This run uses the ASAP7 PDK with modified .lib files. The gates' delay, capacitance and power values were changed, so the results differ from those of the original ASAP7. The other PDK files (.lef, .gds, wire RC) are unchanged.

$ cat config.mk
export PLATFORM = asap7
export DESIGN_NAME = led_flasher
export DESIGN_NICKNAME = d
export VERILOG_FILES = /design/src/rtl/led_pkg.sv /design/src/rtl/sat_updown_cnt.sv /design/src/rtl/led_flasher.sv
export SDC_FILE = /design/constraint.sdc
export NUM_CORES = 1
export LEC_CHECK = 0
export BUFFER_PORTS_ARGS = -buffer_cell BUFx2_ASAP7_75t_R
export CORE_MARGIN = 1.2
export CORE_UTILIZATION = 58
export CORNER = TC
export CTS_CLUSTER_SIZE = 40
export DETAILED_ROUTE_END_ITERATION = 12
export PLACE_DENSITY = 0.85
export SETUP_SLACK_MARGIN = 50.0
export SLEW_MARGIN = 20
export SYNTH_ARGS = -nofsm -noshare
export SYNTH_HDL_FRONTEND = slang
export SYNTH_SLANG_ARGS = --single-unit
export TC_NLDM_LIB_FILES = /design/modified/asap7sc7p5t_AO_RVT_TT_nldm_211120.lib /design/modified/asap7sc7p5t_INVBUF_RVT_TT_nldm_220122.lib /design/modified/asap7sc7p5t_OA_RVT_TT_nldm_211120.lib /design/modified/asap7sc7p5t_SIMPLE_RVT_TT_nldm_211120.lib /design/modified/asap7sc7p5t_SEQ_RVT_TT_nldm_220123.lib
$ cat constraint.sdc
# times in ps, capacitances in fF
create_clock -name clk -period 260 [get_ports clk]
set_input_delay 26 -clock clk [delete_from_list [all_inputs] [get_ports clk]]
set_output_delay 26 -clock clk [all_outputs]
set_load 0.5 [all_outputs]
$ cat src/rtl/led_pkg.sv
// Shared types and timing defaults for the LED flasher and its helpers.
package led_pkg;

  typedef enum logic [1:0] {
    IDLE,
    ON,
    GAP
  } flash_state_t;

  localparam int DEF_ON_CYCLES  = 250;
  localparam int DEF_GAP_CYCLES = 250;

  // Width of the shared ON/GAP down-counter; never allowed to collapse to zero bits.
  function automatic int cnt_width(input int on_cycles, input int gap_cycles);
    int longest;
    longest = (on_cycles > gap_cycles) ? on_cycles : gap_cycles;
    return ($clog2(longest) < 1) ? 1 : $clog2(longest);
  endfunction

endpackage

$ cat src/rtl/sat_updown_cnt.sv
// Saturating up/down counter used to hold events waiting for a flash slot.
module sat_updown_cnt #(
  parameter int W = 3
) (
  input  logic         clk_i,
  input  logic         rst_i,
  input  logic         inc_i,
  input  logic         dec_i,
  output logic [W-1:0] count_o,
  output logic         full_o
);

  localparam logic [W-1:0] MAX = '1;

  logic [W-1:0] count_q;
  logic [W-1:0] count_d;

  // Simultaneous inc and dec cancel; otherwise clamp at both ends.
  always_comb begin
    count_d = count_q;
    if (inc_i && !dec_i && (count_q != MAX)) begin
      count_d = count_q + 1'b1;
    end else if (dec_i && !inc_i && (count_q != '0)) begin
      count_d = count_q - 1'b1;
    end
  end

  always_ff @(posedge clk_i) begin
    if (rst_i) begin
      count_q <= '0;
    end else begin
      count_q <= count_d;
    end
  end

  assign count_o = count_q;
  assign full_o  = (count_q == MAX);

endmodule

$ cat src/rtl/led_flasher.sv
// Turns single-cycle event pulses into fixed-length LED flashes separated by a
// mandatory dark gap, queueing events that arrive while a flash is running.
module led_flasher
  import led_pkg::*;
#(
  parameter int ON_CYCLES  = DEF_ON_CYCLES,
  parameter int GAP_CYCLES = DEF_GAP_CYCLES,
  parameter int PEND_W     = 3
) (
  input  logic              clk,
  input  logic              rst,
  input  logic              evt_in,
  output logic              led_out,
  output logic              busy,
  output logic [PEND_W-1:0] pending,
  output logic              overflow
);

  localparam int CW = cnt_width(ON_CYCLES, GAP_CYCLES);
  localparam logic [CW-1:0] ON_LOAD  = CW'(ON_CYCLES - 1);
  localparam logic [CW-1:0] GAP_LOAD = CW'(GAP_CYCLES - 1);

  flash_state_t state_q;
  logic [CW-1:0] cnt_q;
  logic          led_q;
  logic          busy_q;
  logic          ovf_q;

  logic cnt_zero;
  logic gap_end;
  logic have_pend;
  logic pend_full;
  logic direct_start;
  logic evt_inc;
  logic evt_dec;
  logic evt_drop;

  // A queued event always wins the slot at the end of a gap; a fresh event
  // only starts directly when nothing is waiting.
  assign cnt_zero     = (cnt_q == '0);
  assign gap_end      = (state_q == GAP) && cnt_zero;
  assign have_pend    = (pending != '0);
  assign evt_dec      = gap_end && have_pend;
  assign direct_start = gap_end && !have_pend && evt_in;
  assign evt_inc      = evt_in && (state_q != IDLE) && !direct_start;
  assign evt_drop     = evt_inc && pend_full && !evt_dec;

  sat_updown_cnt #(
    .W(PEND_W)
  ) u_pend (
    .clk_i  (clk),
    .rst_i  (rst),
    .inc_i  (evt_inc),
    .dec_i  (evt_dec),
    .count_o(pending),
    .full_o (pend_full)
  );

  always_ff @(posedge clk) begin
    if (rst) begin
      state_q <= IDLE;
      cnt_q   <= '0;
      led_q   <= 1'b0;
      busy_q  <= 1'b0;
      ovf_q   <= 1'b0;
    end else begin
      ovf_q <= evt_drop;
      unique case (state_q)
        IDLE: begin
          if (evt_in) begin
            state_q <= ON;
            cnt_q   <= ON_LOAD;
            led_q   <= 1'b1;
            busy_q  <= 1'b1;
          end
        end
        ON: begin
          if (!cnt_zero) begin
            cnt_q <= cnt_q - 1'b1;
          end else begin
            state_q <= GAP;
            cnt_q   <= GAP_LOAD;
            led_q   <= 1'b0;
          end
        end
        GAP: begin
          if (!cnt_zero) begin
            cnt_q <= cnt_q - 1'b1;
          end else if (have_pend || evt_in) begin
            state_q <= ON;
            cnt_q   <= ON_LOAD;
            led_q   <= 1'b1;
          end else begin
            state_q <= IDLE;
            busy_q  <= 1'b0;
          end
        end
        default: begin
          state_q <= IDLE;
          cnt_q   <= '0;
          led_q   <= 1'b0;
          busy_q  <= 1'b0;
        end
      endcase
    end
  end

  assign led_out  = led_q;
  assign busy     = busy_q;
  assign overflow = ovf_q;

endmodule

$ cat asap7_excerpts/config.mk
# From asap7/config.mk (excerpt)
# The design's config.mk overrides what is set with ?=.
export DONT_USE_CELLS          = *x1p*_ASAP7* *xp*_ASAP7*
export DONT_USE_CELLS          += SDF* ICG*
export IO_PLACER_H             ?= M4
export IO_PLACER_V             ?= M5
export MIN_ROUTING_LAYER       ?= M2
export MIN_CLK_ROUTING_LAYER   ?= M4
export MAX_ROUTING_LAYER       ?= M7
$ cat asap7_excerpts/tech.lef
# From asap7/lef/asap7_tech_1x_201209.lef (excerpt)
LAYER M2
  TYPE ROUTING ;
  DIRECTION HORIZONTAL ;
  WIDTH 0.018 ;
  PITCH 0.045 0.036 ;
END M2
LAYER M3
  TYPE ROUTING ;
  DIRECTION VERTICAL ;
  PITCH 0.036 ;
  WIDTH 0.018 ;
END M3
LAYER M4
  TYPE ROUTING ;
  DIRECTION HORIZONTAL ;
  PITCH 0.048 ;
  WIDTH 0.024 ;
END M4
LAYER M5
  TYPE ROUTING ;
  DIRECTION VERTICAL ;
  PITCH 0.048 ;
  WIDTH 0.024 ;
END M5
LAYER M6
  TYPE ROUTING ;
  DIRECTION HORIZONTAL ;
  PITCH 0.064 ;
  WIDTH 0.032 ;
END M6
LAYER M7
  TYPE ROUTING ;
  DIRECTION VERTICAL ;
  PITCH 0.064 ;
  WIDTH 0.032 ;
  TYPE ROUTING ;
  DIRECTION VERTICAL ;
END M7
# From asap7/lef/asap7sc7p5t_28_R_1x_220121a.lef (excerpt)
SITE asap7sc7p5t
  CLASS CORE ;
  SIZE 0.054 BY 0.270 ;
END asap7sc7p5t
$ cat asap7_excerpts/setRC.tcl
# From asap7/setRC.tcl (excerpt)
# Resistance in kohm and capacitance in fF, per um of wire. Final timing uses extracted values instead.
set_layer_rc -layer M2 -resistance 4.62311E-02 -capacitance 1.84542E-01
set_layer_rc -layer M3 -resistance 3.63251E-02 -capacitance 1.53955E-01
set_layer_rc -layer M4 -resistance 2.03083E-02 -capacitance 1.89434E-01
set_layer_rc -layer M5 -resistance 1.93005E-02 -capacitance 1.71593E-01
set_layer_rc -layer M6 -resistance 1.18619E-02 -capacitance 1.76146E-01
set_layer_rc -layer M7 -resistance 1.25311E-02 -capacitance 1.47030E-01
set_wire_rc -signal -resistance 3.23151E-02 -capacitance 1.73323E-01
set_wire_rc -clock -resistance 5.13971E-02 -capacitance 1.44549E-01
$ cat asap7_excerpts/modified/cells.lib
/* modified .lib: these are not the original PDK's values */
/* An excerpt, not the whole library; the values are the modified ones that the flow read. It holds,
   for a selection of cell families, the type with the most instances after synthesis of the first
   run. It also covers part of the worst setup path after layout of the first run. Delay tables are
   given for some arcs of that path, cut to the rows and columns near its slews and loads. Where
   several tables fit an arc's edges, the slowest sets its delay; tables that set no delay on this
   path are left out. The other tables are samples, cut to their first index points. All files have
   the units and conditions of the first. Everything else is left out. */
/* /design/modified/asap7sc7p5t_AO_RVT_TT_nldm_211120.lib (modified) */
library (asap7sc7p5t_AO_RVT_TT_nldm_211120) {
  delay_model : table_lookup;
  capacitive_load_unit (1,ff);
  leakage_power_unit : "1pW";
  time_unit : "1ps";
  voltage_unit : "1V";
  nom_voltage : 0.7;
  lu_table_template (delay_template_7x7_x1) {
    variable_1 : input_net_transition;
    variable_2 : total_output_net_capacitance;
  }
  power_lut_template (power_template_7x7_x1) {
    variable_1 : input_transition_time;
    variable_2 : total_output_net_capacitance;
  }
  cell (AO21x1_ASAP7_75t_R) {
    area : 0.08748;
    leakage_power () {
      value : 166.226;
    }
    pin (Y) {
      direction : output;
      function : "(A1 * A2) + (B)";
      max_capacitance : 46.08;
      timing () {
        related_pin : "A1";
        timing_sense : positive_unate;
        timing_type : combinational;
        cell_rise (delay_template_7x7_x1) {
          index_1 ("5, 10");
          index_2 ("0.72, 1.44, 2.88");
          values ( \
            "10.0971, 12.0789, 15.68", \
            "10.768, 12.7489, 16.3467" \
          );
        }
      }
      internal_power () {
        related_pin : "B";
        when : "(!A1 * !A2)";
        rise_power (power_template_7x7_x1) {
          index_1 ("5, 10");
          index_2 ("0.72, 1.44");
          values ( \
            "0.178897, 0.186073", \
            "0.171534, 0.178304" \
          );
        }
      }
    }
    pin (A1) {
      direction : input;
      capacitance : 0.67835;
      rise_capacitance : 0.67835;
      fall_capacitance : 0.667924;
    }
    pin (A2) {
      direction : input;
      capacitance : 0.695424;
      rise_capacitance : 0.695424;
      fall_capacitance : 0.694924;
    }
    pin (B) {
      direction : input;
      capacitance : 0.696299;
      rise_capacitance : 0.688702;
      fall_capacitance : 0.696299;
    }
  }
}
/* /design/modified/asap7sc7p5t_INVBUF_RVT_TT_nldm_220122.lib (modified) */
library (asap7sc7p5t_INVBUF_RVT_TT_nldm_211120) {
  lu_table_template (delay_template_7x7_x1) {
    variable_1 : input_net_transition;
    variable_2 : total_output_net_capacitance;
  }
  power_lut_template (power_template_7x7_x1) {
    variable_1 : input_transition_time;
    variable_2 : total_output_net_capacitance;
  }
  cell (BUFx6f_ASAP7_75t_R) {
    area : 0.1458;
    leakage_power () {
      value : 536.146;
    }
    pin (Y) {
      direction : output;
      function : "A";
      max_capacitance : 184.32;
      timing () {
        related_pin : "A";
        timing_sense : positive_unate;
        timing_type : combinational;
        cell_rise (delay_template_7x7_x1) {
          index_1 ("5, 10");
          index_2 ("2.88, 5.76, 11.52");
          values ( \
            "11.7511, 13.6883, 17.0903", \
            "13.1359, 15.0691, 18.476" \
          );
        }
      }
    }
    pin (A) {
      direction : input;
      capacitance : 1.22693;
      rise_capacitance : 1.22572;
      fall_capacitance : 1.22693;
    }
  }
  cell (INVx1_ASAP7_75t_R) {
    area : 0.04374;
    leakage_power () {
      value : 35.2996;
    }
    pin (Y) {
      direction : output;
      function : "!A";
      max_capacitance : 46.08;
      timing () {
        related_pin : "A";
        timing_sense : negative_unate;
        timing_type : combinational;
        cell_rise (delay_template_7x7_x1) {
          index_1 ("5, 10, 20");
          index_2 ("0.72, 1.44, 2.88");
          values ( \
            "7.80508, 11.1206, 17.6003", \
            "9.83028, 13.126, 19.5636", \
            "13.1003, 17.2535, 23.916" \
          );
        }
      }
      internal_power () {
        related_pin : "A";
        rise_power (power_template_7x7_x1) {
          index_1 ("5, 10, 20");
          index_2 ("0.72, 1.44");
          values ( \
            "0.199385, 0.204601", \
            "0.190629, 0.19555", \
            "0.187559, 0.19067" \
          );
        }
      }
    }
    pin (A) {
      direction : input;
      capacitance : 0.824504;
      rise_capacitance : 0.824504;
      fall_capacitance : 0.824131;
    }
  }
}
/* /design/modified/asap7sc7p5t_OA_RVT_TT_nldm_211120.lib (modified) */
library (asap7sc7p5t_OA_RVT_TT_nldm_211120) {
  lu_table_template (delay_template_7x7_x1) {
    variable_1 : input_net_transition;
    variable_2 : total_output_net_capacitance;
  }
  cell (OA33x2_ASAP7_75t_R) {
    area : 0.1458;
    pin (Y) {
      direction : output;
      function : "(A1 * B1) + (A1 * B2) + (A1 * B3) + (A2 * B1) + (A2 * B2) + (A2 * B3) + (A3 * B1) + (A3 * B2) + (A3 * B3)";
      max_capacitance : 92.16;
      timing () {
        related_pin : "B2";
        timing_sense : positive_unate;
        timing_type : combinational;
        when : "(A1 * !A2 * !A3 * !B1 * !B3)";
        cell_fall (delay_template_7x7_x1) {
          index_1 ("10, 20, 40");
          index_2 ("2.88, 5.76");
          values ( \
            "30.6994, 35.9343", \
            "32.2467, 37.4772", \
            "35.798, 41.0152" \
          );
        }
      }
    }
    pin (A1) {
      direction : input;
      capacitance : 0.608589;
      rise_capacitance : 0.607301;
      fall_capacitance : 0.608589;
    }
    pin (A2) {
      direction : input;
      capacitance : 0.573279;
      rise_capacitance : 0.573081;
      fall_capacitance : 0.573279;
    }
    pin (A3) {
      direction : input;
      capacitance : 0.64952;
      rise_capacitance : 0.64952;
      fall_capacitance : 0.639943;
    }
    pin (B1) {
      direction : input;
      capacitance : 0.647657;
      rise_capacitance : 0.639801;
      fall_capacitance : 0.647657;
    }
    pin (B2) {
      direction : input;
      capacitance : 0.624783;
      rise_capacitance : 0.61729;
      fall_capacitance : 0.624783;
    }
    pin (B3) {
      direction : input;
      capacitance : 0.69038;
      rise_capacitance : 0.69038;
      fall_capacitance : 0.690367;
    }
  }
  cell (OAI21x1_ASAP7_75t_R) {
    area : 0.11664;
    leakage_power () {
      value : 95.2578;
    }
    pin (Y) {
      direction : output;
      function : "(!A1 * !A2) + (!B)";
      max_capacitance : 46.08;
    }
    pin (A1) {
      direction : input;
      capacitance : 1.31263;
      rise_capacitance : 1.31263;
      fall_capacitance : 1.29452;
    }
    pin (A2) {
      direction : input;
      capacitance : 1.12395;
      rise_capacitance : 1.12395;
      fall_capacitance : 1.12386;
    }
    pin (B) {
      direction : input;
      capacitance : 1.47581;
      rise_capacitance : 1.47329;
      fall_capacitance : 1.47581;
    }
  }
}
/* /design/modified/asap7sc7p5t_SIMPLE_RVT_TT_nldm_211120.lib (modified) */
library (asap7sc7p5t_SIMPLE_RVT_TT_nldm_211120) {
  lu_table_template (delay_template_7x7_x1) {
    variable_1 : input_net_transition;
    variable_2 : total_output_net_capacitance;
  }
  cell (AND3x1_ASAP7_75t_R) {
    area : 0.08748;
    leakage_power () {
      value : 134.011;
    }
    pin (Y) {
      direction : output;
      function : "(A * B * C)";
      max_capacitance : 46.08;
    }
    pin (A) {
      direction : input;
      capacitance : 0.707706;
      rise_capacitance : 0.706922;
      fall_capacitance : 0.707706;
    }
    pin (B) {
      direction : input;
      capacitance : 0.663618;
      rise_capacitance : 0.663618;
      fall_capacitance : 0.649321;
    }
    pin (C) {
      direction : input;
      capacitance : 0.662748;
      rise_capacitance : 0.662748;
      fall_capacitance : 0.647132;
    }
  }
  cell (AND5x2_ASAP7_75t_R) {
    area : 0.2916;
    pin (Y) {
      direction : output;
      function : "(A * B * C * D * E)";
      max_capacitance : 368.64;
      timing () {
        related_pin : "D";
        timing_sense : positive_unate;
        timing_type : combinational;
        cell_rise (delay_template_7x7_x1) {
          index_1 ("20, 40");
          index_2 ("5.76, 11.52");
          values ( \
            "42.2509, 52.7458", \
            "45.0963, 55.597" \
          );
        }
      }
    }
    pin (A) {
      direction : input;
      capacitance : 1.1969;
      rise_capacitance : 1.18987;
      fall_capacitance : 1.1969;
    }
    pin (B) {
      direction : input;
      capacitance : 1.13877;
      rise_capacitance : 1.13877;
      fall_capacitance : 1.0978;
    }
    pin (C) {
      direction : input;
      capacitance : 1.17338;
      rise_capacitance : 1.17338;
      fall_capacitance : 1.13162;
    }
    pin (D) {
      direction : input;
      capacitance : 1.13714;
      rise_capacitance : 1.13714;
      fall_capacitance : 1.08802;
    }
    pin (E) {
      direction : input;
      capacitance : 1.12192;
      rise_capacitance : 1.12192;
      fall_capacitance : 1.07472;
    }
  }
  cell (NAND2x1_ASAP7_75t_R) {
    area : 0.08748;
    leakage_power () {
      value : 62.0401;
    }
    pin (Y) {
      direction : output;
      function : "(!A) + (!B)";
      max_capacitance : 46.08;
      timing () {
        related_pin : "A";
        timing_sense : negative_unate;
        timing_type : combinational;
        cell_fall (delay_template_7x7_x1) {
          index_1 ("10, 20, 40");
          index_2 ("5.76, 11.52");
          values ( \
            "20.0843, 34.2636", \
            "22.2438, 36.4004", \
            "26.3826, 40.6698" \
          );
        }
      }
    }
    pin (A) {
      direction : input;
      capacitance : 1.01989;
      rise_capacitance : 1.01989;
      fall_capacitance : 0.98259;
    }
    pin (B) {
      direction : input;
      capacitance : 1.02004;
      rise_capacitance : 1.01851;
      fall_capacitance : 1.02004;
    }
  }
  cell (NOR2x1_ASAP7_75t_R) {
    area : 0.08748;
    leakage_power () {
      value : 69.7534;
    }
    pin (Y) {
      direction : output;
      function : "(!A * !B)";
      max_capacitance : 46.08;
      timing () {
        related_pin : "A";
        timing_sense : negative_unate;
        timing_type : combinational;
        cell_rise (delay_template_7x7_x1) {
          index_1 ("5, 10, 20");
          index_2 ("0.72, 1.44");
          values ( \
            "9.59102, 12.4904", \
            "11.1448, 14.0671", \
            "13.6119, 16.8636" \
          );
        }
      }
    }
    pin (A) {
      direction : input;
      capacitance : 1.04141;
      rise_capacitance : 1.00229;
      fall_capacitance : 1.04141;
    }
    pin (B) {
      direction : input;
      capacitance : 1.05787;
      rise_capacitance : 1.05787;
      fall_capacitance : 1.0553;
    }
  }
  cell (OR3x1_ASAP7_75t_R) {
    area : 0.08748;
    leakage_power () {
      value : 114.592;
    }
    pin (Y) {
      direction : output;
      function : "(A) + (B) + (C)";
      max_capacitance : 46.08;
      timing () {
        related_pin : "A";
        timing_sense : positive_unate;
        timing_type : combinational;
        cell_rise (delay_template_7x7_x1) {
          index_1 ("5, 10, 20");
          index_2 ("0.72, 1.44, 2.88");
          values ( \
            "11.0429, 13.5829, 18.41", \
            "12.4337, 14.969, 19.8036", \
            "14.82, 17.3614, 22.2013" \
          );
        }
      }
    }
    pin (A) {
      direction : input;
      capacitance : 0.733471;
      rise_capacitance : 0.733471;
      fall_capacitance : 0.730871;
    }
    pin (B) {
      direction : input;
      capacitance : 0.685797;
      rise_capacitance : 0.671761;
      fall_capacitance : 0.685797;
    }
    pin (C) {
      direction : input;
      capacitance : 0.686152;
      rise_capacitance : 0.670807;
      fall_capacitance : 0.686152;
    }
  }
  cell (XNOR2x2_ASAP7_75t_R) {
    area : 0.16038;
    leakage_power () {
      value : 160.845;
    }
    pin (Y) {
      direction : output;
      function : "(A * B) + (!A * !B)";
      max_capacitance : 92.16;
      timing () {
        related_pin : "B";
        timing_sense : negative_unate;
        timing_type : combinational;
        when : "!A";
        cell_rise (delay_template_7x7_x1) {
          index_1 ("10, 20");
          index_2 ("1.44, 2.88");
          values ( \
            "22.8978, 25.4237", \
            "25.1961, 27.7411" \
          );
        }
      }
    }
    pin (A) {
      direction : input;
      capacitance : 1.45898;
      rise_capacitance : 1.45259;
      fall_capacitance : 1.45898;
    }
    pin (B) {
      direction : input;
      capacitance : 1.41052;
      rise_capacitance : 1.41052;
      fall_capacitance : 1.25365;
    }
  }
}
/* /design/modified/asap7sc7p5t_SEQ_RVT_TT_nldm_220123.lib (modified) */
library (asap7sc7p5t_SEQ_RVT_TT_nldm_220123) {
  lu_table_template (delay_template_7x7) {
    variable_1 : input_net_transition;
    variable_2 : total_output_net_capacitance;
  }
  power_lut_template (passive_power_template_7x1) {
    variable_1 : input_transition_time;
  }
  cell (DFFHQNx1_ASAP7_75t_R) {
    area : 0.2916;
    leakage_power () {
      value : 312.442;
    }
    pin (QN) {
      direction : output;
      function : "IQN";
      max_capacitance : 46.08;
      timing () {
        related_pin : "CLK";
        timing_sense : non_unate;
        timing_type : rising_edge;
        cell_rise (delay_template_7x7) {
          index_1 ("10, 20, 40");
          index_2 ("1.44, 2.88");
          values ( \
            "44.3965, 50.9851", \
            "47.102, 53.6899", \
            "51.5865, 58.1791" \
          );
        }
      }
    }
    pin (CLK) {
      direction : input;
      capacitance : 0.621904;
      rise_capacitance : 0.621552;
      fall_capacitance : 0.621904;
      internal_power () {
        when : "(!D * !QN)";
        fall_power (passive_power_template_7x1) {
          index_1 ("5, 10, 20");
          values ( \
            "0.636959, 0.63315, 0.626602" \
          );
        }
      }
    }
    pin (D) {
      direction : input;
      capacitance : 0.732057;
      rise_capacitance : 0.732057;
      fall_capacitance : 0.727975;
    }
    ff (IQN,IQNN) {
      clocked_on : "CLK";
      next_state : "!D";
    }
  }
}
# results with the modified .lib
Cells and area after synthesis of the first run, for the excerpt's cell types:

Cells by type
* DFFHQNx1: count 16, total area 4.666 sq um
* INVx1: count 16, total area 0.700 sq um
* AO21x1: count 10, total area 0.875 sq um
* NAND2x1: count 8, total area 0.700 sq um
* AND3x1: count 7, total area 0.612 sq um
* OAI21x1: count 5, total area 0.583 sq um
* OR3x1: count 5, total area 0.437 sq um
* BUFx6f: count 4, total area 0.583 sq um
* XNOR2x2: count 3, total area 0.481 sq um
* AND5x2: count 2, total area 0.583 sq um
* NOR2x1: count 2, total area 0.175 sq um
* OA33x2: count 1, total area 0.146 sq um
* types not in the excerpt (15): count 31, total area 4.155 sq um
* all cells: count 110, total area 14.697 sq um

Slew, load and delay along the final worst setup path of the first run:

Extracted parasitics: loads include the wires, and delays are computed at the effective capacitance, not at the whole load.

* path type: register -> register
* launch clock arrival: 36.8 ps

Arcs
* DFFHQNx1: arc CLK -> QN, edges rise -> rise, wire delay to the input 0.0 ps, input transition 28.6 ps, output load 2.20 fF, arc delay 52.4 ps, arrival at the output 89.2 ps
* AND5x2: arc D -> Y, edges rise -> rise, wire delay to the input 0.4 ps, input transition 26.5 ps, output load 6.29 fF, arc delay 43.7 ps, arrival at the output 133.3 ps
* NAND2x1: arc A -> Y, edges rise -> fall, wire delay to the input 1.0 ps, input transition 31.2 ps, output load 5.96 fF, arc delay 24.6 ps, arrival at the output 158.9 ps
* OA33x2: arc B2 -> Y, edges fall -> fall, wire delay to the input 0.3 ps, input transition 37.3 ps, output load 3.40 fF, arc delay 36.1 ps, arrival at the output 195.3 ps
* XNOR2x2: arc B -> Y, edges fall -> rise, wire delay to the input 0.4 ps, input transition 17.7 ps, output load 0.68 fF, arc delay 23.3 ps, arrival at the output 219.1 ps
* AND2x2: arc B -> Y, edges rise -> rise, wire delay to the input 0.0 ps, input transition 7.4 ps, output load 0.90 fF, arc delay 15.0 ps, arrival at the output 234.2 ps

* data arrival time: 234.2 ps
* data required time: 287.9 ps
* path slack: 53.7 ps

# results with the modified .lib
==> run_results.csv, run 1 <==
group,metric,value,unit
clock_tree,clk_pin_slew_worst_paths,29,ps
timing,setup-tns-final,0,ps
timing,final.min_clock_period,206.3,ps
critical_path,r2r_start,"cnt_q[1]",
synth,syn-instance-count,110,
hold_path,hold_class,"in -> reg",
timing,max_clock_freq,4.847,GHz
power,p_per_area,35000,mW/mm²
critical_path,crit_type,"reg -> reg",
critical_path,cp-start-kind,"flop",
job,cap_violations,0,
timing,hold_violations,0,
detailed_routing,vias_per_cell,6.388,
clock_tree,numCtsBuffers,3,
synth,ys_ff_latch,16,
place,gp_congestion,0.4728,
detailed_routing,ant_nets,0,
critical_path,required,288,ps
synth,avgSynthCellArea,0.1336,µm²
outcome,status,"completed",
critical_path,critPathCaptureType,"flop",
critical_path,crit_end,"u_pend.count_o[0]",
floorplan,core,24.14,µm²
synth,seq_area_frac_synth,0.3175,
clock_tree,tritoncts,"done",
timing,setup_viol,0,
grt,overflow,0,
critical_path,cp_max_fo,6,
floorplan,ioPinCount,9,
synth,yosysUniqueCellTypes,27,
detailed_routing,num_vias,1022,
detailed_routing,drc,0,
final_layout,n_antenna_cell,0,
synth,synth.largest_area_cell,"DFFHQNx1",
detailed_routing,drtIter0Drc,39,
detailed_routing,dr.pass1.iters,2,
synth,yosys_warnings,1,
synth,synth_area,14.70,µm²
grt,track_usage,0.05433,
synth,yosysTopAreaCellShare,0.3175,
critical_path,cp.arrival,234,ps
floorplan,die_w,7.433,µm
grt,grt_pass1_wl,410,µm
critical_path,r2r_slack,54,ps
power,peakVddDrop,13.64,mV
grt,grt_pass1_vias,981,
final_layout,area_delta_synth_final,12.99,%
timing,slew_headroom,0.7972,
final_layout,drive_gt1_frac,0.3548,
place,dp_hpwl,171.7,µm
synth,yosys-top-cells-area,"DFFHQNx1 (32%), AO21x1 (6.0%), INVx1 (4.8%), NAND2x1 (4.8%), AND3x1 (4.2%)",
grt,grt_max_degree,11,
final_layout,final_core_util,0.6878,
floorplan,die_h,7.433,µm
timing,drv_slew,0,
critical_path,r2r_end,"u_pend.count_o[0]",
power,power.leakage,15.27,nW
critical_path,reg2reg_depth,5,
clock_tree,cts_hold_buffers,0,
detailed_routing,wl,232,µm
clock_tree,htreeDepth,1,
final_layout,final_nets,128,
clock_tree,cts_buffer_depth,2,
floorplan,fp.dieArea,55.25,µm²
clock_tree,root_buffer,"BUFx2",
timing,layout_worst_path_cycle_share,0.7936,
place,port_buffers,8,
timing,tightest_slew,64.91,ps
timing,fin_worst_skew,3.437,ps
timing,rsz0062_at_grt,"yes",
clock_tree,clk_latency,38,ps
floorplan,fp-row-count,18,
synth,synth_fp_nets,113,
critical_path,critPathLaunch,"cnt_q[1]",
floorplan,initial_core_util,0.6087,
detailed_routing,wire_per_inst,1.450,µm
clock_tree,cts_sinks,16,
cell usage after synthesis, drive strengths merged:
| master | number |
|---|---|
| AND2 | 4 |
| AND3 | 7 |
| AND4 | 1 |
| AND5 | 2 |
| AO21 | 10 |
| AO221 | 1 |
| AO32 | 2 |
| AOI21 | 5 |
| AOI211 | 1 |
| AOI221 | 3 |
| BUF | 5 |
| DFFHQN | 16 |
| INV | 16 |
| NAND2 | 8 |
| NAND3 | 1 |
| NOR2 | 2 |
| NOR3 | 1 |
| OA21 | 2 |
| OA211 | 4 |
| OA33 | 1 |
| OAI21 | 5 |
| OR2 | 2 |
| OR3 | 5 |
| OR4 | 1 |
| XNOR2 | 3 |
| XOR2 | 2 |
worst min-delay path by stage:
stage / start / slack (ps) / cells after the start / to
after floorplan: rst / 38 / 2 / state_q[1]
after global placement: cnt_q[4] / 53 / 1 / cnt_q[4]
after detailed placement: cnt_q[4] / 53 / 1 / cnt_q[4]
after CTS: rst / 9 / 2 / u_pend.count_o[2]
after global routing: rst / 8 / 2 / state_q[1]
final: rst / 9 / 2 / u_pend.count_o[2]
layer usage:
layer / track usage / wire length, µm / part of all wire / vias to the layer above
M3: 0.1070 / 114 / 0.49 / 50
M1: - / - / - / 413
M4: 0.01593 / 20 / 0.086 / 8
M7: 0 / 0 / 0 / -
M2: 0.1219 / 91 / 0.39 / 551
M6: 0 / 0 / 0 / 0
M5: 0.01856 / 6 / 0.026 / 0
critical path: stages (launching register included):
cell and delay [ps]:
DFFHQNx1 52, AND5x2 44, NAND2x1 25, OA33x2 36, XNOR2x2 23, AND2x2 15
report_power, final:
| part | internal [mW] | total (mW) | switching (mW) |
|---|---|---|---|
| Sequential | 0.137 | 0.170 | 0.0332 |
| Combinational | 0.185 | 0.354 | 0.169 |
| Clock | 0.0281 | 0.0568 | 0.0287 |
| Total | 0.351 | 0.581 | 0.231 |
registers in the layout, indices dropped and copies added (netlist names):
signal / flops
busy: 1
cnt_q: 8
led_out: 1
overflow: 1
state_q: 2
u_pend.count_o: 3
area by class of cell:
cell class | instances | area (µm²)
clock buffers | 4 | 0.4228
repair buffers | 15 | 1.196
flip-flops and latches | 16 | 4.695
well taps | 36 | 1.050
fillers | 132 | 7.538
multi-input cells | 73 | 8.544
inverters | 16 | 0.6998
through the flow:
stage          area [µm²]  std cells  setup slack [ps]  total power [mW]  hold WS [ps]
4_1_cts             16.59        160             50.73            0.5814         8.907
3_5_place_dp        15.73        151             43.99            0.5122         52.88
2_1_floorplan       14.71        110             50.65            0.4957         38.40
6_report            16.61        160             53.67            0.5812         8.627
3_3_place_gp        15.73        151             47.34            0.5077         52.90
5_1_grt             16.61        160             48.07            0.6018         8.229
cells by family after synthesis:
| logic type | synth area share |
|---|---|
| XOR/XNOR | 0.05456 |
| AND/OR/NAND/NOR | 0.2520 |
| flip-flops | 0.3175 |
| buffers and inverters | 0.1012 |
| AO/OA/AOI/OAI | 0.2748 |
what timing repair did:
action	4_1_cts	5_1_grt
setup buffers	5	0
gates resized for setup	0	1
setup endpoints to repair	3	3
layout by cell type (no fill, tap or decap), drive strengths merged:
master,n
BUF,19
XNOR2,3
NAND2,8
AOI21,5
AND5,2
OR3,5
OA211,4
OA33,1
OAI21,5
NAND3,1
XOR2,2
DFFHQN,16
AO32,2
INV,16
AO21,10
AOI211,1
AND2,4
OA21,2
AND3,7
AO221,1
NOR3,1
AOI221,3
OR4,1
NOR2,2
AND4,1
OR2,2
No activity file was read; power rests on OpenSTA's default activity.
==> run 2, diff against run 1 <==
--- a/config.mk
+++ b/config.mk
@@ -7,11 +7,11 @@
 export LEC_CHECK = 0
 export BUFFER_PORTS_ARGS = -buffer_cell BUFx2_ASAP7_75t_R
 export CORE_MARGIN = 1.2
-export CORE_UTILIZATION = 58
+export CORE_UTILIZATION = 53
 export CORNER = TC
 export CTS_CLUSTER_SIZE = 40
 export DETAILED_ROUTE_END_ITERATION = 12
-export PLACE_DENSITY = 0.85
+export PLACE_DENSITY = 0.82
 export SETUP_SLACK_MARGIN = 50.0
 export SLEW_MARGIN = 20
 export SYNTH_ARGS = -nofsm -noshare
==> constraint.sdc (replaced) <==
# times in ps, capacitances in fF
create_clock -name clk -period 170 [get_ports clk]
set_input_delay 17 -clock clk [delete_from_list [all_inputs] [get_ports clk]]
set_output_delay 17 -clock clk [all_outputs]
set_load 0.5 [all_outputs]
# results with the modified .lib
==> run 2 against run 1 <==
  * The run now ends with setup timing unresolved
  * Wire length rose by 56%
  * Via count rose by 25%
  * First-iteration DRC count fell by 82%
  * Largest power group unchanged
==> run_results.csv, run 2 (synthesis gave the netlist of run 1 again) <==
group,metric,value,unit
outcome,status,"finished, violations left",
outcome,violations,"setup timing",
power,peakVddDrop,26.80,mV
final_layout,drive_gt1_frac,0.5629,
detailed_routing,drtIter0Drc,7,
detailed_routing,wl,363,µm
critical_path,r2r_slack,-26,ps
final_layout,final_nets,171,
clock_tree,numCtsBuffers,3,
grt,track_usage,0.07616,
place,pre_cts_slack,-23.83,ps
place,gp_congestion,0.4854,
power,total_power,1.137,mW
floorplan,die_h,7.665,µm
timing,hold_violations,0,
final_layout,most-common-layout-cells,"BUFx3 (50), DFFHQNx1 (15), INVx1 (12)",
critical_path,crit_type,"reg -> reg",
detailed_routing,ant_nets,0,
clock_tree,cts_buffer_depth,2,
grt,overflow,0,
timing,final.min_clock_period,195.8,ps
floorplan,ioPinCount,9,
final_layout,n_antenna_cell,0,
clock_tree,htreeDepth,1,
floorplan,fp-row-count,18,
power,p_per_area,53860,mW/mm²
timing,setup_viol,13,
timing,max_clock_freq,5.108,GHz
timing,drv_slew,0,
floorplan,die_w,7.665,µm
grt,grt_pass1_vias,1229,
timing,layout_worst_path_cycle_share,1.151,
power,power.leakage,24.92,nW
critical_path,cp.arrival,223,ps
critical_path,cp_max_fo,4,
floorplan,fp.dieArea,58.75,µm²
grt,grt_max_degree,10,
place,port_buffers,8,
timing,fin_worst_skew,3.966,ps
detailed_routing,vias_per_cell,6.315,
final_layout,largest_reg_flops,8,
detailed_routing,drc,0,
timing,slew_headroom,0.7797,
clock_tree,tritoncts,"done",
detailed_routing,routed-wl-m3,196,µm
floorplan,initial_core_util,0.5834,
final_layout,final_core_util,0.8380,
detailed_routing,wl_m2,128,µm
detailed_routing,num_vias,1282,
critical_path,critPathCaptureType,"flop",
clock_tree,root_buffer,"BUFx2",
critical_path,required,197,ps
final_layout,area_delta_synth_final,43.65,%
floorplan,core,25.19,µm²
final_layout,final_common_cell,"BUFx3",
clock_tree,clk_latency,38,ps
clock_tree,cts_sinks,16,
hold_path,hold_class,"in -> reg",
clock_tree,clk_pin_slew_worst_paths,31,ps
timing,rsz0062_at_grt,"yes",
critical_path,cp-start-kind,"flop",
detailed_routing,wl_m4,26,µm
timing,fin_ws,-25.75,ps
final_layout,regMostFlops,"cnt_q",
timing,tightest_slew,70.49,ps
grt,grt_pass1_wl,558,µm
detailed_routing,wire_per_inst,1.788,µm
detailed_routing,dr.pass1.iters,3,
job,cap_violations,0,
place,dp_hpwl,230.3,µm
-- run 2: layout make-up --
cell class / count / area [µm²]
flip-flops and latches: 16 / 4.680
fillers: 105 / 4.082
inverters: 16 / 0.7582
well taps: 36 / 1.050
clock buffers: 4 / 0.4228
multi-input cells: 73 / 8.879
repair buffers: 58 / 5.322
-- run 2: path summary, 6_finish.rpt --
kind	startpoint	to	cells after the start
worst max register to register	state_q[1]	cnt_q[0]	6
worst min-delay path	rst	state_q[1]	3
worst max-delay path	state_q[1]	cnt_q[0]	6
worst min register to register	cnt_q[4]	cnt_q[4]	2
-- run 2: critical path: stages, from the launching register on --
cell	delay, ps
DFFHQNx1	62
INVx2	23
AND5x2	37
BUFx3	17
AO21x2	15
AO21x1	10
AND3x1	20
-- run 2: power by group --
part / total [mW] / internal, mW / leakage [nW] / switching (mW)
sequential: 0.241 / 0.208 / 4.97 / 0.0325
combinational: 0.807 / 0.460 / 19.3 / 0.347
clock: 0.0889 / 0.0429 / 0.670 / 0.0460
total: 1.14 / 0.712 / 24.9 / 0.425
-- run 2: routing by layer --
layer | part of all wire | track usage | vias up
M1 | - | - | 498
M2 | 0.35 | 0.1437 | 698
M3 | 0.54 | 0.1680 | 75
M4 | 0.072 | 0.01764 | 11
M5 | 0.033 | 0.03832 | 0
M6 | 0 | 0 | 0
M7 | 0 | 0 | -
-- run 2: what timing repair did --
item / in CTS / in global routing
resized for setup: 12 / 4
hold buffers: 1 / 0
hold endpoints to repair: 2 / 0
endpoints found under the setup margin: 22 / 22
pin swaps: 9 / 4
setup buffers: 11 / 3
-- run 2: through the flow --
step / instance area, µm² / hold WS, ps / TNS (ps) / cells
after floorplan: 14.78 / 29.42 / -289.3 / 110
after global placement: 18.81 / 34.00 / -167.3 / 184
after detailed placement: 18.81 / 34.69 / -200.2 / 184
after CTS: 20.62 / 0.8589 / -195.6 / 200
after global routing: 21.11 / 0.1633 / -280.2 / 203
final: 21.11 / 2.591 / -223.1 / 203
==> run 3, diff against run 2 <==
--- a/config.mk
+++ b/config.mk
@@ -5,6 +5,7 @@
 export SDC_FILE = /design/constraint.sdc
 export NUM_CORES = 1
 export LEC_CHECK = 0
+export ABC_AREA = 1
 export BUFFER_PORTS_ARGS = -buffer_cell BUFx2_ASAP7_75t_R
 export CORE_MARGIN = 1.2
 export CORE_UTILIZATION = 53
# results with the modified .lib
==> run 3 against run 2 <==
  * The flow still finishes with violations (setup timing)
  * Flip-flop and latch count did not move
  * First-iteration DRC count up 86%
  * Die area increased by 6.3%
  * Sequential share of layout area decreased by 1.1 points
  * Total power shrank 1.5%
  * Via count grew 2.2%
  * Cell count rose by 7.4%
  * Critical path type unchanged
  * Critical endpoint is now cnt_q[2]
  * Largest cell class unchanged
==> run_results.csv, run 3 <==
group,metric,value,unit
floorplan,initial_core_util,0.5738,
power,seqPwrFrac,0.213,
place,gp_congestion,0.5342,
critical_path,critPathBufInv,2,
synth,synth_flop_cell,"DFFHQNx1",
power,peakVddDrop,26.81,mV
power,p_per_area,50540,mW/mm²
floorplan,fp.dieArea,62.46,µm²
floorplan,fp-row-count,19,
detailed_routing,drtIter0Drc,13,
clock_tree,clk_latency,38,ps
clock_tree,numCtsBuffers,3,
power,power.leakage,26.47,nW
detailed_routing,ant_nets,0,
synth,synth.largest_area_cell,"DFFHQNx1",
timing,fin_hold_ws,7.930,ps
place,dp_hpwl,233.8,µm
synth,seq_area_frac_synth,0.2906,
final_layout,final_core_util,0.7921,
critical_path,required,201,ps
final_layout,layout.cells.non_filler,218,
synth,yosys_warnings,1,
synth,synth-async-reset-ratio,0,
detailed_routing,num_vias,1310,
critical_path,crit_type,"reg -> reg",
synth,synth_fp_nets,131,
detailed_routing,wl,332,µm
detailed_routing,dr.pass1.iters,4,
clock_tree,clk_pin_slew_worst_paths,29,ps
critical_path,cp.arrival,218,ps
clock_tree,tritoncts,"done",
synth,syn-instance-count,128,
place,place_area,19.26,µm²
final_layout,largest_reg_flops,8,
critical_path,cp_top_family,"simple AND/OR/NAND/NOR gates",
critical_path,slowest_delay,53,ps
clock_tree,root_buffer,"BUFx2",
critical_path,critPathCaptureType,"flop",
critical_path,cp_cell_sequence,"INVx2, NOR2x2, INVx2, NAND2x2, NAND2x2, AO21x1, OAI21x1, AND2x4",
floorplan,ioPinCount,9,
final_layout,n_antenna_cell,0,
floorplan,die_h,7.903,µm
power,total_power,1.120,mW
final_layout,drive_gt1_frac,0.5111,
grt,grt_pass1_vias,1236,
floorplan,die_w,7.903,µm
synth,synth_common_cells,"AO21x1 (20), DFFHQNx1 (16), AOI21x1 (13)",
timing,fin_ws,-16.58,ps
synth,yosysTopAreaCellShare,0.2906,
power,netSwitchingPower,0.4521,mW
outcome,status,"finished, violations left",
timing,hold_violations,0,
synth,yosysMostFrequentCell,"AO21x1",
timing,max_clock_freq,5.360,GHz
timing,layout_worst_path_cycle_share,1.098,
job,cap_violations,0,
final_layout,regMostFlops,"cnt_q",
clock_tree,htreeDepth,1,
grt,grt_pass1_wl,527,µm
synth,yosysUniqueCellTypes,28,
power,combPwrFrac,0.709,
final_layout,final_common_cell,"BUFx3",
grt,overflow,0,
grt,track_usage,0.06682,
power,p_int,0.6678,mW
timing,final.min_clock_period,186.6,ps
detailed_routing,vias_per_cell,6.009,
timing,rsz0062_at_grt,"yes",
grt,grt_max_degree,13,
hold_path,hold_class,"in -> reg",
timing,fin_worst_skew,3.664,ps
outcome,violations,"setup timing",
synth,ys_ff_latch,16,
place,dp_cells,194,
floorplan,core,27.98,µm²
timing,drv_slew,0,
timing,setup_viol,15,
detailed_routing,drc,0,
timing,slew_headroom,0.8485,
timing,tightest_slew,48.49,ps
power,netSwitchingFraction,0.4037,
critical_path,crit_slowest_cell,"DFFHQNx1",
clock_tree,cts_buffer_depth,2,
synth,synth_area,16.05,µm²
final_layout,final_area,22.16,µm²
final_layout,area_delta_synth_final,38.05,%
clock_tree,cts_sinks,16,
power,clkPwrFrac,0.078,
synth,yosys-top-cells-area,"DFFHQNx1 (29%), AO21x1 (11%), AOI21x1 (9.4%), AND2x2 (5.4%), NAND2x1 (5.4%)",
critical_path,cp-start-kind,"flop",
synth,avgSynthCellArea,0.1254,µm²
critical_path,cp_max_fo,5,
final_layout,most-common-layout-cells,"BUFx3 (45), AO21x1 (20), DFFHQNx1 (16)",
final_layout,final_nets,184,
place,port_buffers,8,
detailed_routing,wire_per_inst,1.523,µm
==> run 3: logic make-up (layout without fill, tap and decap cells) <==
family,Yosys count,in the layout,synth area share
AOI/OAI and AO/OA,48,48,0.3397
buffers and inverters,21,73,0.08992
DFF,16,16,0.2906
and+or+nand+nor,43,43,0.2797
==> run 3: layout make-up <==
type                            count  area (µm²)
Timing Repair Buffer               53       4.855
Inverter                           16      0.8019
Sequential cell                    16       4.666
Tap cell                           38       1.108
Multi-Input combinational cell     91       10.31
Fill cell                         124       5.817
Clock buffer                        4      0.4228
==> run 3: through the flow <==
stage                     setup WS, ps  TNS [ps]
final                           -16.58    -154.8
after global routing            -23.83    -267.9
after CTS                       -12.67    -114.7
after detailed placement        -12.06    -95.56
after global placement          -9.579    -71.10
after floorplan                 -21.68    -214.2
==> run 3: power by group through the flow <==
| stage | Sequential (mW) | Combinational [mW] | Clock [mW] |
|---|---|---|---|
| after floorplan | 0.247 | 0.537 | 0 |
| after global placement | 0.244 | 0.649 | 0 |
| after detailed placement | 0.245 | 0.660 | 0 |
| after CTS | 0.239 | 0.708 | 0.0881 |
| after global routing | 0.242 | 0.823 | 0.0903 |
| final | 0.239 | 0.794 | 0.0875 |
==> run 3: repair_timing <==
item                       in CTS  in global routing
hold buffers                    0                  1
setup endpoints to repair      22                 22
hold endpoints to repair        0                  1
gates resized for setup         8                 10
pin swaps                       5                 13
setup buffers                  12                  7
==> run 3: tightest hold or removal path, stage by stage <==
cell,delay [ps]
BUFx2,12
BUFx3,23
AOI21x1,8
==> run 3: worst paths after layout <==
| kind | slack [ps] | startpoint | to | cells after the start |
|---|---|---|---|---|
| worst min-delay path | 8 | rst | u_pend.count_o[2] | 3 |
| worst max-delay path | -17 | state_q[0] | cnt_q[2] | 8 |
| worst max register to register | -17 | state_q[0] | cnt_q[2] | 8 |
| worst min register to register | 49 | busy | busy | 2 |
==> run 3: routing by layer <==
layer	wire length, µm	up-vias	global-route usage	share of wire
M1	-	531	-	-
M2	118	696	0.1393	0.36
M3	181	77	0.1422	0.55
M4	27	6	0.02664	0.081
M5	5	0	0.01471	0.015
M6	0	0	0	0
M7	0	-	0	0
